**config.mk**
```make
export PLATFORM = asap7
export DESIGN_NAME = pal_line_inserter
export DESIGN_NICKNAME = d
export VERILOG_FILES = /design/src/rtl/pal_adapter_pkg.sv /design/src/rtl/pal_line_inserter_edge_sync.sv /design/src/rtl/pal_line_inserter.sv
export SDC_FILE = /design/constraint.sdc
export NUM_CORES = 1
export LEC_CHECK = 0
export BUFFER_PORTS_ARGS = -buffer_cell BUFx4_ASAP7_75t_R
export CAP_MARGIN = 20
export CORE_MARGIN = 2.5
export CORE_UTILIZATION = 45
export CORNER = BC
export DETAILED_ROUTE_END_ITERATION = 16
export GPL_ROUTABILITY_DRIVEN = 1
export PLACE_DENSITY = 0.66
export SLEW_MARGIN = 20
export SYNTH_ARGS = -nofsm -noshare
export SYNTH_HDL_FRONTEND = slang
export SYNTH_SLANG_ARGS = --single-unit
```
**constraint.sdc**
```tcl
# times in ps, capacitances in fF
create_clock -name cp -period 660 [get_ports cp]
set_input_delay 198 -clock cp [delete_from_list [all_inputs] [get_ports cp]]
set_output_delay 198 -clock cp [all_outputs]
set_load 3 [all_outputs]
```
**src/rtl/pal_adapter_pkg.sv**
```systemverilog
// Shared definitions for the Dragon PAL adapter timing blocks.
// Holds the line-inserter state encoding and the default PAL stretch timing.
package pal_adapter_pkg;

    typedef enum logic [1:0] {
        ST_IDLE   = 2'd0,
        ST_ALIGN  = 2'd1,
        ST_INSERT = 2'd2
    } ins_state_e;

    // 14.31818 MHz master clock: 912 cycles = 63.7 us line, 67 cycles = ~4.7 us sync
    localparam int LINE_CYCLES_PAL  = 912;
    localparam int HS_WIDTH_PAL     = 67;
    localparam int INSERT_LINES_PAL = 25;

endpackage

```
**src/rtl/pal_line_inserter_edge_sync.sv**
```systemverilog
// Two-flop synchroniser with a registered previous value and registered edge pulses.
// Pulses appear three clocks after the input edge; early is the first-stage level.
module edge_sync #(
    parameter logic RST_VAL = 1'b1
) (
    input  logic cp,
    input  logic mrb,
    input  logic d,
    output logic early,
    output logic rise,
    output logic fall
);

    logic s1_r;
    logic s2_r;
    logic prev_r;
    logic rise_r;
    logic fall_r;

    // Synchroniser chain plus edge detection against the previous synchronised level
    always_ff @(posedge cp or negedge mrb) begin
        if (!mrb) begin
            s1_r   <= RST_VAL;
            s2_r   <= RST_VAL;
            prev_r <= RST_VAL;
            rise_r <= 1'b0;
            fall_r <= 1'b0;
        end else begin
            s1_r   <= d;
            s2_r   <= s1_r;
            prev_r <= s2_r;
            rise_r <= s2_r & ~prev_r;
            fall_r <= prev_r & ~s2_r;
        end
    end

    assign early = s1_r;
    assign rise  = rise_r;
    assign fall  = fall_r;

endmodule

```
**src/rtl/pal_line_inserter.sv**
```systemverilog
// Stalls the VDG on each row-counter trigger and emits a block of synthetic
// blank lines with their own HSync, stretching the 60 Hz frame towards PAL.
module pal_line_inserter
    import pal_adapter_pkg::*;
#(
    parameter int LINE_CYCLES  = LINE_CYCLES_PAL,
    parameter int HS_WIDTH     = HS_WIDTH_PAL,
    parameter int INSERT_LINES = INSERT_LINES_PAL,
    parameter int CNT_W        = 10
) (
    input  logic       cp,
    input  logic       mrb,
    input  logic       hsb_in,
    input  logic       fsb_in,
    input  logic       trig,
    output logic       hsb_out,
    output logic       hold,
    output logic       blank,
    output logic [4:0] line_idx,
    output logic       abort
);

    localparam logic [CNT_W-1:0] CNT_ZERO  = {CNT_W{1'b0}};
    localparam logic [CNT_W-1:0] CNT_ONE   = CNT_W'(1);
    localparam logic [CNT_W-1:0] CNT_LAST  = CNT_W'(LINE_CYCLES - 1);
    localparam logic [CNT_W-1:0] HS_END    = CNT_W'(HS_WIDTH);
    localparam logic [4:0]       LINE_LAST = 5'(INSERT_LINES - 1);

    logic hs_early_s, hs_rise_s, hs_fall_s;
    logic fs_early_s, fs_rise_s, fs_fall_s;
    logic tr_early_s, tr_rise_s, tr_fall_s;
    logic unused_s;

    ins_state_e       state_r, state_s;
    logic [CNT_W-1:0] cnt_r, cnt_s;
    logic [4:0]       line_r, line_s;
    logic             abort_s;
    logic             hsb_out_r, hold_r, blank_r, abort_r;

    edge_sync #(.RST_VAL(1'b1)) u_hs_sync (
        .cp(cp), .mrb(mrb), .d(hsb_in), .early(hs_early_s), .rise(hs_rise_s), .fall(hs_fall_s)
    );
    edge_sync #(.RST_VAL(1'b1)) u_fs_sync (
        .cp(cp), .mrb(mrb), .d(fsb_in), .early(fs_early_s), .rise(fs_rise_s), .fall(fs_fall_s)
    );
    edge_sync #(.RST_VAL(1'b0)) u_tr_sync (
        .cp(cp), .mrb(mrb), .d(trig), .early(tr_early_s), .rise(tr_rise_s), .fall(tr_fall_s)
    );

    assign unused_s = ^{hs_rise_s, fs_rise_s, fs_early_s, tr_fall_s, tr_early_s};

    // Next-state, line/cycle counting and abort decision
    always_comb begin
        state_s = state_r;
        cnt_s   = cnt_r;
        line_s  = line_r;
        abort_s = 1'b0;
        case (state_r)
            ST_IDLE: begin
                if (tr_rise_s) begin
                    state_s = ST_ALIGN;
                end else begin
                    state_s = ST_IDLE;
                end
            end
            ST_ALIGN: begin
                // Frame sync beats a coincident HSync: the frame is already over
                if (fs_fall_s) begin
                    state_s = ST_IDLE;
                    abort_s = 1'b1;
                end else if (hs_fall_s) begin
                    state_s = ST_INSERT;
                    cnt_s   = CNT_ZERO;
                    line_s  = 5'd0;
                end else begin
                    state_s = ST_ALIGN;
                end
            end
            ST_INSERT: begin
                if (fs_fall_s) begin
                    state_s = ST_IDLE;
                    abort_s = 1'b1;
                    cnt_s   = CNT_ZERO;
                    line_s  = 5'd0;
                end else if (cnt_r == CNT_LAST) begin
                    cnt_s = CNT_ZERO;
                    if (line_r == LINE_LAST) begin
                        state_s = ST_IDLE;
                        line_s  = 5'd0;
                    end else begin
                        line_s = line_r + 5'd1;
                    end
                end else begin
                    cnt_s = cnt_r + CNT_ONE;
                end
            end
            default: begin
                state_s = ST_IDLE;
                cnt_s   = CNT_ZERO;
                line_s  = 5'd0;
            end
        endcase
    end

    // State, counters and registered outputs derived from the next state
    always_ff @(posedge cp or negedge mrb) begin
        if (!mrb) begin
            state_r   <= ST_IDLE;
            cnt_r     <= CNT_ZERO;
            line_r    <= 5'd0;
            hsb_out_r <= 1'b1;
            hold_r    <= 1'b0;
            blank_r   <= 1'b0;
            abort_r   <= 1'b0;
        end else begin
            state_r <= state_s;
            cnt_r   <= cnt_s;
            line_r  <= line_s;
            hold_r  <= (state_s == ST_INSERT);
            blank_r <= (state_s == ST_INSERT);
            abort_r <= abort_s;
            // Taking the first stage here gives a two-clock pass-through latency
            hsb_out_r <= (state_s == ST_INSERT) ? (cnt_s >= HS_END) : hs_early_s;
        end
    end

    assign hsb_out  = hsb_out_r;
    assign hold     = hold_r;
    assign blank    = blank_r;
    assign line_idx = line_r;
    assign abort    = abort_r;

endmodule

```
## After elaboration in Yosys (flattened, before gate mapping)

Cells that the tools add are included.

| storage, ports and cells | value |
|---|---|
| flip-flop bits (word level) | 32 |
| latch bits | 0 |
| RAM bits | 0 |
| memory bits (read-only) | 0 |
| input bits | 5 |
| output and inout port bits | 9 |
| logic and storage cells | 60 |
| memories | 0 |

| cells by class | value |
|---|---|
| add/sub/neg operators | 2 |
| multipliers | 0 |
| divide/modulo/power cells | 0 |
| magnitude comparators | 1 |
| equal/unequal tests | 8 |
| shift operators | 0 |
| mux-type cells | 21 |
| bitwise logic cells | 7 |
| reductions and logical operators | 3 |

Operators with widths:

| kind | number |
|---|---|
| 10-bit two-way mux | 4 |
| 10-bit case mux with 3 select lines | 1 |
| 5-bit two-way mux | 5 |
| 5-bit case mux with 3 select lines | 1 |
| 10-bit by 1-bit adder with 10-bit output, second input constant | 1 |
| 10-bit == test, second input constant | 1 |
| 10-bit by 7-bit greater-or-equal comparator with 1-bit output, second input constant | 1 |
| 2-bit two-way mux | 5 |
| 2-bit case mux with 3 select lines | 1 |
| 5-bit by 1-bit adder with 5-bit output, second input constant | 1 |
| 5-bit == test, second input constant | 1 |
| 2-bit == test, second input constant | 2 |
| 1-bit two-way mux | 4 |
| 1-bit NOT | 4 |
| 4-bit AND reduction | 1 |
| 1-bit AND | 3 |
| 3-bit by 2-bit != test with 1-bit output, second input constant | 1 |
| 2-bit by 1-bit == test with 1-bit output, second input constant | 1 |
| 2-bit zero test | 1 |
| 2-bit by 1-bit != test with 1-bit output, second input constant | 1 |
| 2-bit != test, second input constant | 1 |
| 2-bit OR reduction | 1 |

## Logic depth before layout (Yosys ltp)

Gate-level depths: netlist of run 1.

| logic depth | value |
|---|---|
| depth after elaboration | 7 |
| gate-level depth with buffers | 8 |
| depth with buffers taken out | 6 |

## Modules after synthesis

A second synthesis of run 1 with hierarchy kept.

| second synthesis, totals | value |
|---|---|
| cells, all modules | 173 |
| area, all modules | 25.559 µm² |

By module, submodules not included:

| module | times used | cells an instance | area an instance (µm²) | sequential area each (µm²) |
|---|---|---|---|---|
| pal_line_inserter | 1 | 137 | 18.385 | 7.203 |
| edge_sync | 3 | 12 | 2.391 | 1.895 |

## Worst setup path after synthesis of run 1

No wires, ideal clock.

| timing | value |
|---|---|
| path kind | flip-flop to output port |
| start | register, netlist name blank |
| end | output hold |
| data arrival time | 110.4 ps |
| data required time | 462.0 ps |
| slack | 351.6 ps |
| stages on the path, launching flop included | 3 |
| buffers on the path | 1 |
| cells stage by stage | DFFASRHQNx1 INVx1 BUFx2 |

RTL lines:

| element | RTL line | source |
|---|---|---|
| end: declaration | pal_line_inserter.sv:17 | `output logic hold,` |

## Worst setup path in the final report of run 1

| timing | value |
|---|---|
| start | register blank_r, in the netlist blank |
| end | output blank |

RTL lines:

| element | RTL line | source |
|---|---|---|
| start: declaration | pal_line_inserter.sv:38 | `logic hsb_out_r, hold_r, blank_r, abort_r;` |
| start signal: assignment | pal_line_inserter.sv:120 | `blank_r <= (state_s == ST_INSERT);` |
| end: declaration | pal_line_inserter.sv:18 | `output logic blank,` |

No word-level cell between the ends.

==> metrics.cfg, run 1 <==
[status]
status=finished clean

[detailed_routing]
route.vias.total=1591
drt_iter0_markers=52
firstDrtPassIters=4
antenna_left=0
routedWlPerCell_um=1.59
wirelength_um=408
vias_per_cell=6.21
drc=0

[setup_path]
crit_family=buffers and inverters
crit_required_ps=462
r2r-end=line_idx[2]
worstSetupStartpointType=flop
reg2reg_from=cnt_r[0]
slowest_delay_ps=58
r2r_setup_slack_ps=419
criticalPathCategory=flop to output port
end_kind=output port
path_cells=INVx1 > BUFx4
path_buf_inv=2
path_max_fanout=9
arrival_ps=157
ff2ff_path_depth=6
crit_slowest_cell=DFFASRHQNx1

[sta]
final.period_utilization_pct=53.8
fin_skew_ps=3.45
maxSlewHeadroom_pct=76.1
rsz0062_at_grt=false
max_slew.worst_pin.slew_ps=76.5
finalMaxSlewViolations=0
hold_viol=0
max_clock_freq_mhz=2820
final.setup.tns_ps=0
min_period_ps=355
setup_viol=0
worst_hold_slack_ps=30.8

[cts]
cts_hold_buffers=0
clock-sinks=31
postCtsSetupBuffers=0
cts_buffer_depth=2
cts-resized-gates=0
clk_pin_slew_ps=23
cts_tree=done
root_buffer=BUFx2
cts_buffers=5
ctsHtreeMaxLevel=2
clk_latency_ps=37

[placed_design]
port_buffers=13
dp_hpwl_um=316
gp_congestion=0.547

[floorplan]
row_count=26
io_pins=14
core-area_um2=50.4
die_w_um=12.2
dieArea_um2=150
initial_core_util_pct=46.9
die_h_um=12.2

[job]
cap_violations=0

[final_layout]
largest_register_ffs=10
drive_gt1_share_pct=19.6
finalNetCount=208
antenna_cells=0
area_growth_pct=18.0
regMostFlops=cnt_r
fin_util_pct=55.3

[yosys]
synth-async-reset-ratio_pct=100
syn_inst=162
avgSynthCellArea_um2=0.146
synth_area_leader_cell=DFFASRHQNx1
ys_ff_latch=31
synthMostInstantiatedCell=INVx1
synth.distinct_cells=33
syn_area_um2=23.6
ys_seq_area_share_pct=49.7
synth_area_leaders=DFFASRHQNx1 50%, INVx1 5.9%, AO21x1 5.2%
ys_warn_count=1
netlist.area_leader.share_pct=49.7
synth_commonest_cells=32 x INVx1, 31 x DFFASRHQNx1, 14 x AO21x1, 8 x OR3x1
synthFlopType=DFFASRHQNx1

[global_routing]
overflow=0
grt_busiest_layer=M3
grt_max_degree=32
grt_use_m3_pct=7.38
grt_pass1_wl_um=690
track_usage_pct=3.47
grt_util_m2_pct=7.01
use_m4_pct=1.54
grt_pass1_vias=1440

[min_path]
hold_class=flop to flop
holdCritStartpoint=u_hs_sync.prev_r
hold_path_end=u_hs_sync.fall
holdPathStages=1

[pwr]
p_per_area_nw_per_um2=6960
p_total_mw=0.194
leakagePower_nw=12.2
ir_worst_vdd_mv=1.27

[cells in the final DEF, fill, tap and decap left out, types with 3 or more instances in the layout]
cell         count
INVx1           32
DFFASRHQNx1     31
TIEHIx1         31
NAND2x1          5
OR3x1            8
AO21x1          14
AND2x2           5
OAI21x1          4
BUFx2            5
NOR2x1           7
OA21x2           5
AOI21x1          3
AND3x1           4
AND5x1           4
OR4x1            6
BUFx4           13
OR5x1            3
[through the flow]
stage / setup WS (ps) / std cells / area (µm²)
finish: 305 / 256 / 27.9
global route: 299 / 256 / 27.9
CTS: 304 / 256 / 27.9
detailed placement: 349 / 248 / 27.0
global placement: 350 / 248 / 27.0
floorplan: 352 / 192 / 24.9
[area by class of cell]
cell class / count / area (µm²)
multi-input combinational: 89 / 9.70
inverter: 32 / 1.40
clock buffer: 7 / 0.773
clock inverter: 1 / 0.0729
fill: 260 / 22.5
sequential: 31 / 11.8
tie: 31 / 1.36
timing repair buffer: 13 / 1.33
tap: 52 / 1.52
[per-layer routing]
metal  wire length [µm]  part of all wire (%)
M2                  146                    36
M3                  222                    54
M4                   31                   7.6
M5                    7                   1.7
M6                    0                     0
M7                    0                     0
[logic make-up (layout without fill, tap and decap cells)]
family	after synthesis	in the layout	synth area share, %
and+or+nand+nor	49	49	20.7
buffers and inverters	41	53	9.07
AOI/OAI and AO/OA	37	37	18.1
DFF	31	31	49.7
xor gates and xnor gates	3	3	2.16
other	1	31	0.185
[power breakdown]
group | switching (mW) | internal (mW) | leakage, nW
logic | 0.0345 | 0.0278 | 8.19
clock network | 0.0250 | 0.0280 | 0.647
registers | 0.0137 | 0.0652 | 3.41
total | 0.0733 | 0.121 | 12.2
[how the worst max path moves through the flow]
stage / endpoint / depth (start not counted) / startpoint
2_1_floorplan: hold / 2 / blank
3_3_place_gp: blank / 2 / blank
3_5_place_dp: blank / 2 / blank
4_1_cts: blank / 2 / blank
5_1_grt: blank / 2 / blank
6_report: blank / 2 / blank
Note: power is estimated with default switching activity, not from simulation.
==> run 2, diff against run 1 <==
ABC_AREA = 1   (was default)
PLACE_DENSITY = 0.68   (was 0.66)
clock period = 326 ps   (was 660 ps; I/O delays follow)
==> run 2 against run 1 <==
Effect of this change:
- global-route usage shrank 0.17 points
- flip-flop and latch count is the same
- register-to-register slack lost 320 ps
- sequential power grew 100%
- sequential share of layout area shrank 1.2 points
- critical path type unchanged
==> metrics.cfg, run 2 <==
[detailed_routing]
antenna_left=0
firstDrtPassIters=2
vias_per_cell=5.38
route.vias.total=1447
drc=0
drt_iter0_markers=16
routedWlPerCell_um=1.42
wirelength_um=383

[cts]
root_buffer=BUFx2
cts_buffers=5
postCtsSetupBuffers=0
cts_tree=done
ctsHtreeMaxLevel=2
clk_latency_ps=38
cts_buffer_depth=2
clk_pin_slew_ps=23
clock-sinks=31
cts-resized-gates=0
cts_hold_buffers=0

[floorplan]
die_w_um=12.3
initial_core_util_pct=47.1
die_h_um=12.3
io_pins=14
row_count=26
dieArea_um2=151
core-area_um2=50.8

[global_routing]
overflow=0
track_usage_pct=3.30
grt_pass1_wl_um=654
grt_max_degree=32
grt_pass1_vias=1412

[sta]
final.setup.tns_ps=0
max_slew.worst_pin.slew_ps=77.3
min_period_ps=232
max_clock_freq_mhz=4310
finalMaxSlewViolations=0
setup_viol=0
final.period_utilization_pct=71.2
rsz0062_at_grt=false
fin_skew_ps=3.52
hold_viol=0
maxSlewHeadroom_pct=75.9

[yosys]
synth-async-reset-ratio_pct=100
avgSynthCellArea_um2=0.143
ys_warn_count=1
synthFlopType=DFFASRHQNx1
synth_commonest_cells=31 x DFFASRHQNx1, 31 x INVx1, 25 x NOR2x1, 15 x NAND2x1, 14 x OAI21x1
synth.distinct_cells=26
syn_inst=168
synth_area_leader_cell=DFFASRHQNx1
syn_area_um2=23.9
ys_seq_area_share_pct=49.1
netlist.area_leader.share_pct=49.1
ys_ff_latch=31
synth_area_leaders=DFFASRHQNx1 49%, NOR2x1 9.1%, OAI21x1 6.8%

[status]
status=finished clean

[setup_path]
path_max_fanout=4
criticalPathCategory=flop to output port
worstSetupStartpointType=flop
setup.worst_path.start=line_idx[3]
arrival_ps=134
end_kind=output port
crit_required_ps=228
reg2reg_from=cnt_r[0]

[placed_design]
dp_hpwl_um=306
placedInstanceArea_um2=27.9
gp_congestion=0.549
port_buffers=13

[job]
cap_violations=0

[pwr]
p_seq_share_pct=38.5
intPower_mw=0.250
switching_power_mw=0.162
swShare_pct=39.3
leakagePower_nw=13.1
ir_worst_vdd_mv=2.80
clockPowerShare_pct=24.5
p_per_area_nw_per_um2=14400
comb_power_share_pct=37.1

[final_layout]
final_area_um2=28.7
fill_cells=276
regMostFlops=cnt_r
drive_gt1_share_pct=20.7
largest_register_ffs=10
antenna_cells=0
area_growth_pct=19.9
finalNetCount=221
layout_common_cells=31 x INVx1, 31 x DFFASRHQNx1, 31 x TIEHIx1, 25 x NOR2x1, 15 x NAND2x1

[min_path]
hold_class=flop to flop
holdCritStartpoint=u_hs_sync.s2_r

==> run 2: final timing paths <==
check                                    to  depth (start not counted)  slack (ps)
min reg2reg                u_hs_sync.prev_r                          1          32
max reg2reg                     line_idx[1]                          7         103
max                             line_idx[3]                          2          94
min in group asynchronous       line_idx[4]                          1          64
max in group asynchronous  u_fs_sync.prev_r                          1         218
min                        u_hs_sync.prev_r                          1          32
==> run 2: cell type report <==
cell class,instances,area (µm²),area share (%)
Multi-Input combinational cell,98,10.3,35.8
Inverter,36,1.68,5.84
Tie cell,31,1.36,4.72
Clock inverter,1,0.0875,0.305
Timing Repair Buffer,13,1.33,4.62
Sequential cell,31,11.8,40.9
Tap cell,52,1.52,5.28
Clock buffer,7,0.714,2.49
==> run 2: per-stage QoR <==
stage / hold WS [ps] / setup slack (ps) / std cells / total power, mW / utilization, %
global route: 33.1 / 87.7 / 269 / 0.428 / 56.5
floorplan: 30.8 / 119 / 198 / 0.282 / -
finish: 32.0 / 93.9 / 269 / 0.412 / 56.5
detailed placement: 32.2 / 107 / 261 / 0.316 / 54.9
CTS: 32.3 / 93.5 / 269 / 0.415 / 56.5
global placement: 31.6 / 110 / 261 / 0.314 / 54.9
==> run 2: power groups by stage <==
stage	clock [mW]	sequential, mW	combinational [mW]
floorplan	0	0.159	0.123
global placement	0	0.161	0.153
detailed placement	0	0.162	0.154
CTS	0.102	0.159	0.154
global route	0.107	0.161	0.160
finish	0.101	0.159	0.153
==> run 2: worst max-delay path, stage by stage, from the launching register on <==
cell,delay (ps)
DFFASRHQNx1,56
INVx1,17
BUFx4,23
==> run 2: logic make-up after synthesis <==
family | share of synthesized area [%]
buf+inv | 7.80
compound gates | 14.3
simple gates | 26.0
other cells | 0.183
xor+xnor | 2.68
flops | 49.1
==> run 2: layer usage <==
| layer | global-route usage [%] | part of all wire [%] | vias to the layer above | routed length (µm) |
|---|---|---|---|---|
| M3 | 6.45 | 51 | 31 | 195 |
| M5 | 1.24 | 3.4 | 0 | 13 |
| M1 | - | - | 578 | - |
| M6 | 0 | 0 | 0 | 0 |
| M2 | 6.89 | 40 | 820 | 154 |
| M4 | 1.48 | 5.2 | 18 | 20 |
| M7 | 0 | 0 | - | 0 |
==> run 3, diff against run 2 <==
ABC_AREA = 0   (was 1)
PLACE_DENSITY = 0.66   (was 0.68)
clock period = 230 ps   (was 326 ps; I/O delays follow)
==> run 3 against run 2 <==
Effect of this change:
- hold slack got worse by 0.12 ps
- global-route usage up 0.47 points
- final cell count unchanged
- critical endpoint is now line_idx[2]
- first-iteration DRC count increased to 2.9 times the previous value
- clock skew is 0.36 ps higher
- critical path depth increased by 4
- clock power rose by 51%
- design area up 1.1%
==> metrics.cfg, run 3 (synthesis results as in run 1) <==
[global_routing]
grt_pass1_vias=1525
overflow=0
track_usage_pct=3.77
grt_max_degree=32
grt_pass1_wl_um=737

[setup_path]
path_max_fanout=4
crit_required_ps=254
criticalPathCategory=flop to flop
worstSetupStartpointType=flop
arrival_ps=251
end_kind=flop

[min_path]
hold_class=flop to flop

[placed_design]
dp_hpwl_um=331
gp_congestion=0.549
placedCellCount=259
port_buffers=13

[detailed_routing]
highest_layer=M5
firstDrtPassIters=2
routed-wl-m4_um=34
route.m3.wl_um=242
vias_per_cell=6.04
route.vias.total=1624
routedWlPerCell_um=1.62
antenna_left=0
wirelength_um=436
drc=0
wl_m2_um=150
drt_iter0_markers=47

[final_layout]
largest_register_ffs=10
layout_commonest_cell=INVx1
regMostFlops=cnt_r
finalNetCount=221
fill_cells=262
layout_common_cells=32 x INVx1, 31 x DFFASRHQNx1, 31 x TIEHIx1, 14 x AO21x1
drive_gt1_share_pct=24.4
multi_input_area_um2=9.70
ff_latch_area_um2=11.8
area_growth_pct=22.8
stdcell_count=269
antenna_cells=0

[cts]
clk_latency_ps=38
clk_pin_slew_ps=24
root_buffer=BUFx2
cts_buffers=5
cts_hold_buffers=0
clock-sinks=31
cts_tree=done
cts_buffer_depth=2
ctsHtreeMaxLevel=2

[pwr]
ir_worst_vdd_mv=3.47
p_per_area_nw_per_um2=19900
leakagePower_nw=13.9

[sta]
fin_skew_ps=3.88
max_clock_freq_mhz=4390
min_period_ps=228
maxSlewHeadroom_pct=79.0
hold_viol=0
setup_viol=0
final.period_utilization_pct=99.0
max_slew.worst_pin.slew_ps=67.1
finalMaxSlewViolations=0
worst_hold_slack_ps=31.9

[floorplan]
die_w_um=12.2
io_pins=14
initial_core_util_pct=46.9
dieArea_um2=150
row_count=26
die_h_um=12.2
core-area_um2=50.4

[job]
cap_violations=0

[status]
status=finished clean

-- run 3: changes by cell type in the layout (fill, tap and decap cells not counted), moves of 4 or more --
cell     before  now
OAI21x1      14    4
BUFx3         0   13
AND5x1        0    4
NAND2x1      15    5
OR4x1         2    6
AO21x1        5   14
NOR2x1       25    7
AOI21x1       7    3
OR3x1         0    8
-- run 3: layout make-up --
class | count | share of cell area (%)
Sequential cell | 31 | 40.5
Multi-Input combinational cell | 89 | 33.4
Timing Repair Buffer | 26 | 8.49
Tap cell | 52 | 5.22
Inverter | 32 | 4.82
Tie cell | 31 | 4.67
Clock buffer | 7 | 2.66
Clock inverter | 1 | 0.251
-- run 3: path summary, 6_finish.rpt --
check | start | endpoint | slack [ps] | cells after the start
min reg2reg | u_tr_sync.early | u_tr_sync.s2_r | 32 | 1
min | u_tr_sync.early | u_tr_sync.s2_r | 32 | 1
max in group asynchronous | mrb | hsb_out | 152 | 1
max | cnt_r[0] | line_idx[2] | 2 | 6
max reg2reg | cnt_r[0] | line_idx[2] | 2 | 6
min in group asynchronous | mrb | cnt_r[0] | 38 | 1
-- run 3: power breakdown --
part	total, mW	switching [mW]	leakage (nW)	internal, mW
Clock	0.153	0.0728	0.647	0.0802
Sequential	0.220	0.0334	3.41	0.187
Combinational	0.205	0.111	9.80	0.0943
Total	0.579	0.217	13.9	0.362
-- run 3: timing repair --
action | 4_1_cts | 5_1_grt
setup buffers | 0 | 2
setup endpoints to repair | 0 | 1
resized for setup | 0 | 0
-- run 3: through the flow --
step | utilization, % | total power, mW | instance area, µm² | setup TNS [ps] | setup WS [ps]
after floorplan | - | 0.368 | 24.9 | 0 | 10.7
after global placement | 55.6 | 0.418 | 28.0 | 0 | 15.1
after detailed placement | 55.6 | 0.424 | 28.0 | 0 | 10.0
after CTS | 57.2 | 0.575 | 28.9 | 0 | 3.23
after global routing | 57.6 | 0.600 | 29.0 | -0.185 | -0.185
final | 57.6 | 0.579 | 29.0 | 0 | 2.21
-- run 3: metal layers --
layer,GRT usage [%],vias up
M1,-,620
M2,7.29,902
M3,8.29,85
M4,1.60,17
M5,0.951,0
M6,0,0
M7,0,-
-- run 3: critical path: stages, from the launching register on --
cell and delay, ps:
DFFASRHQNx1 51, OR4x1 35, OR5x1 40, AO21x1 25
OR2x2 24, OR4x1 30, OAI21x1 7
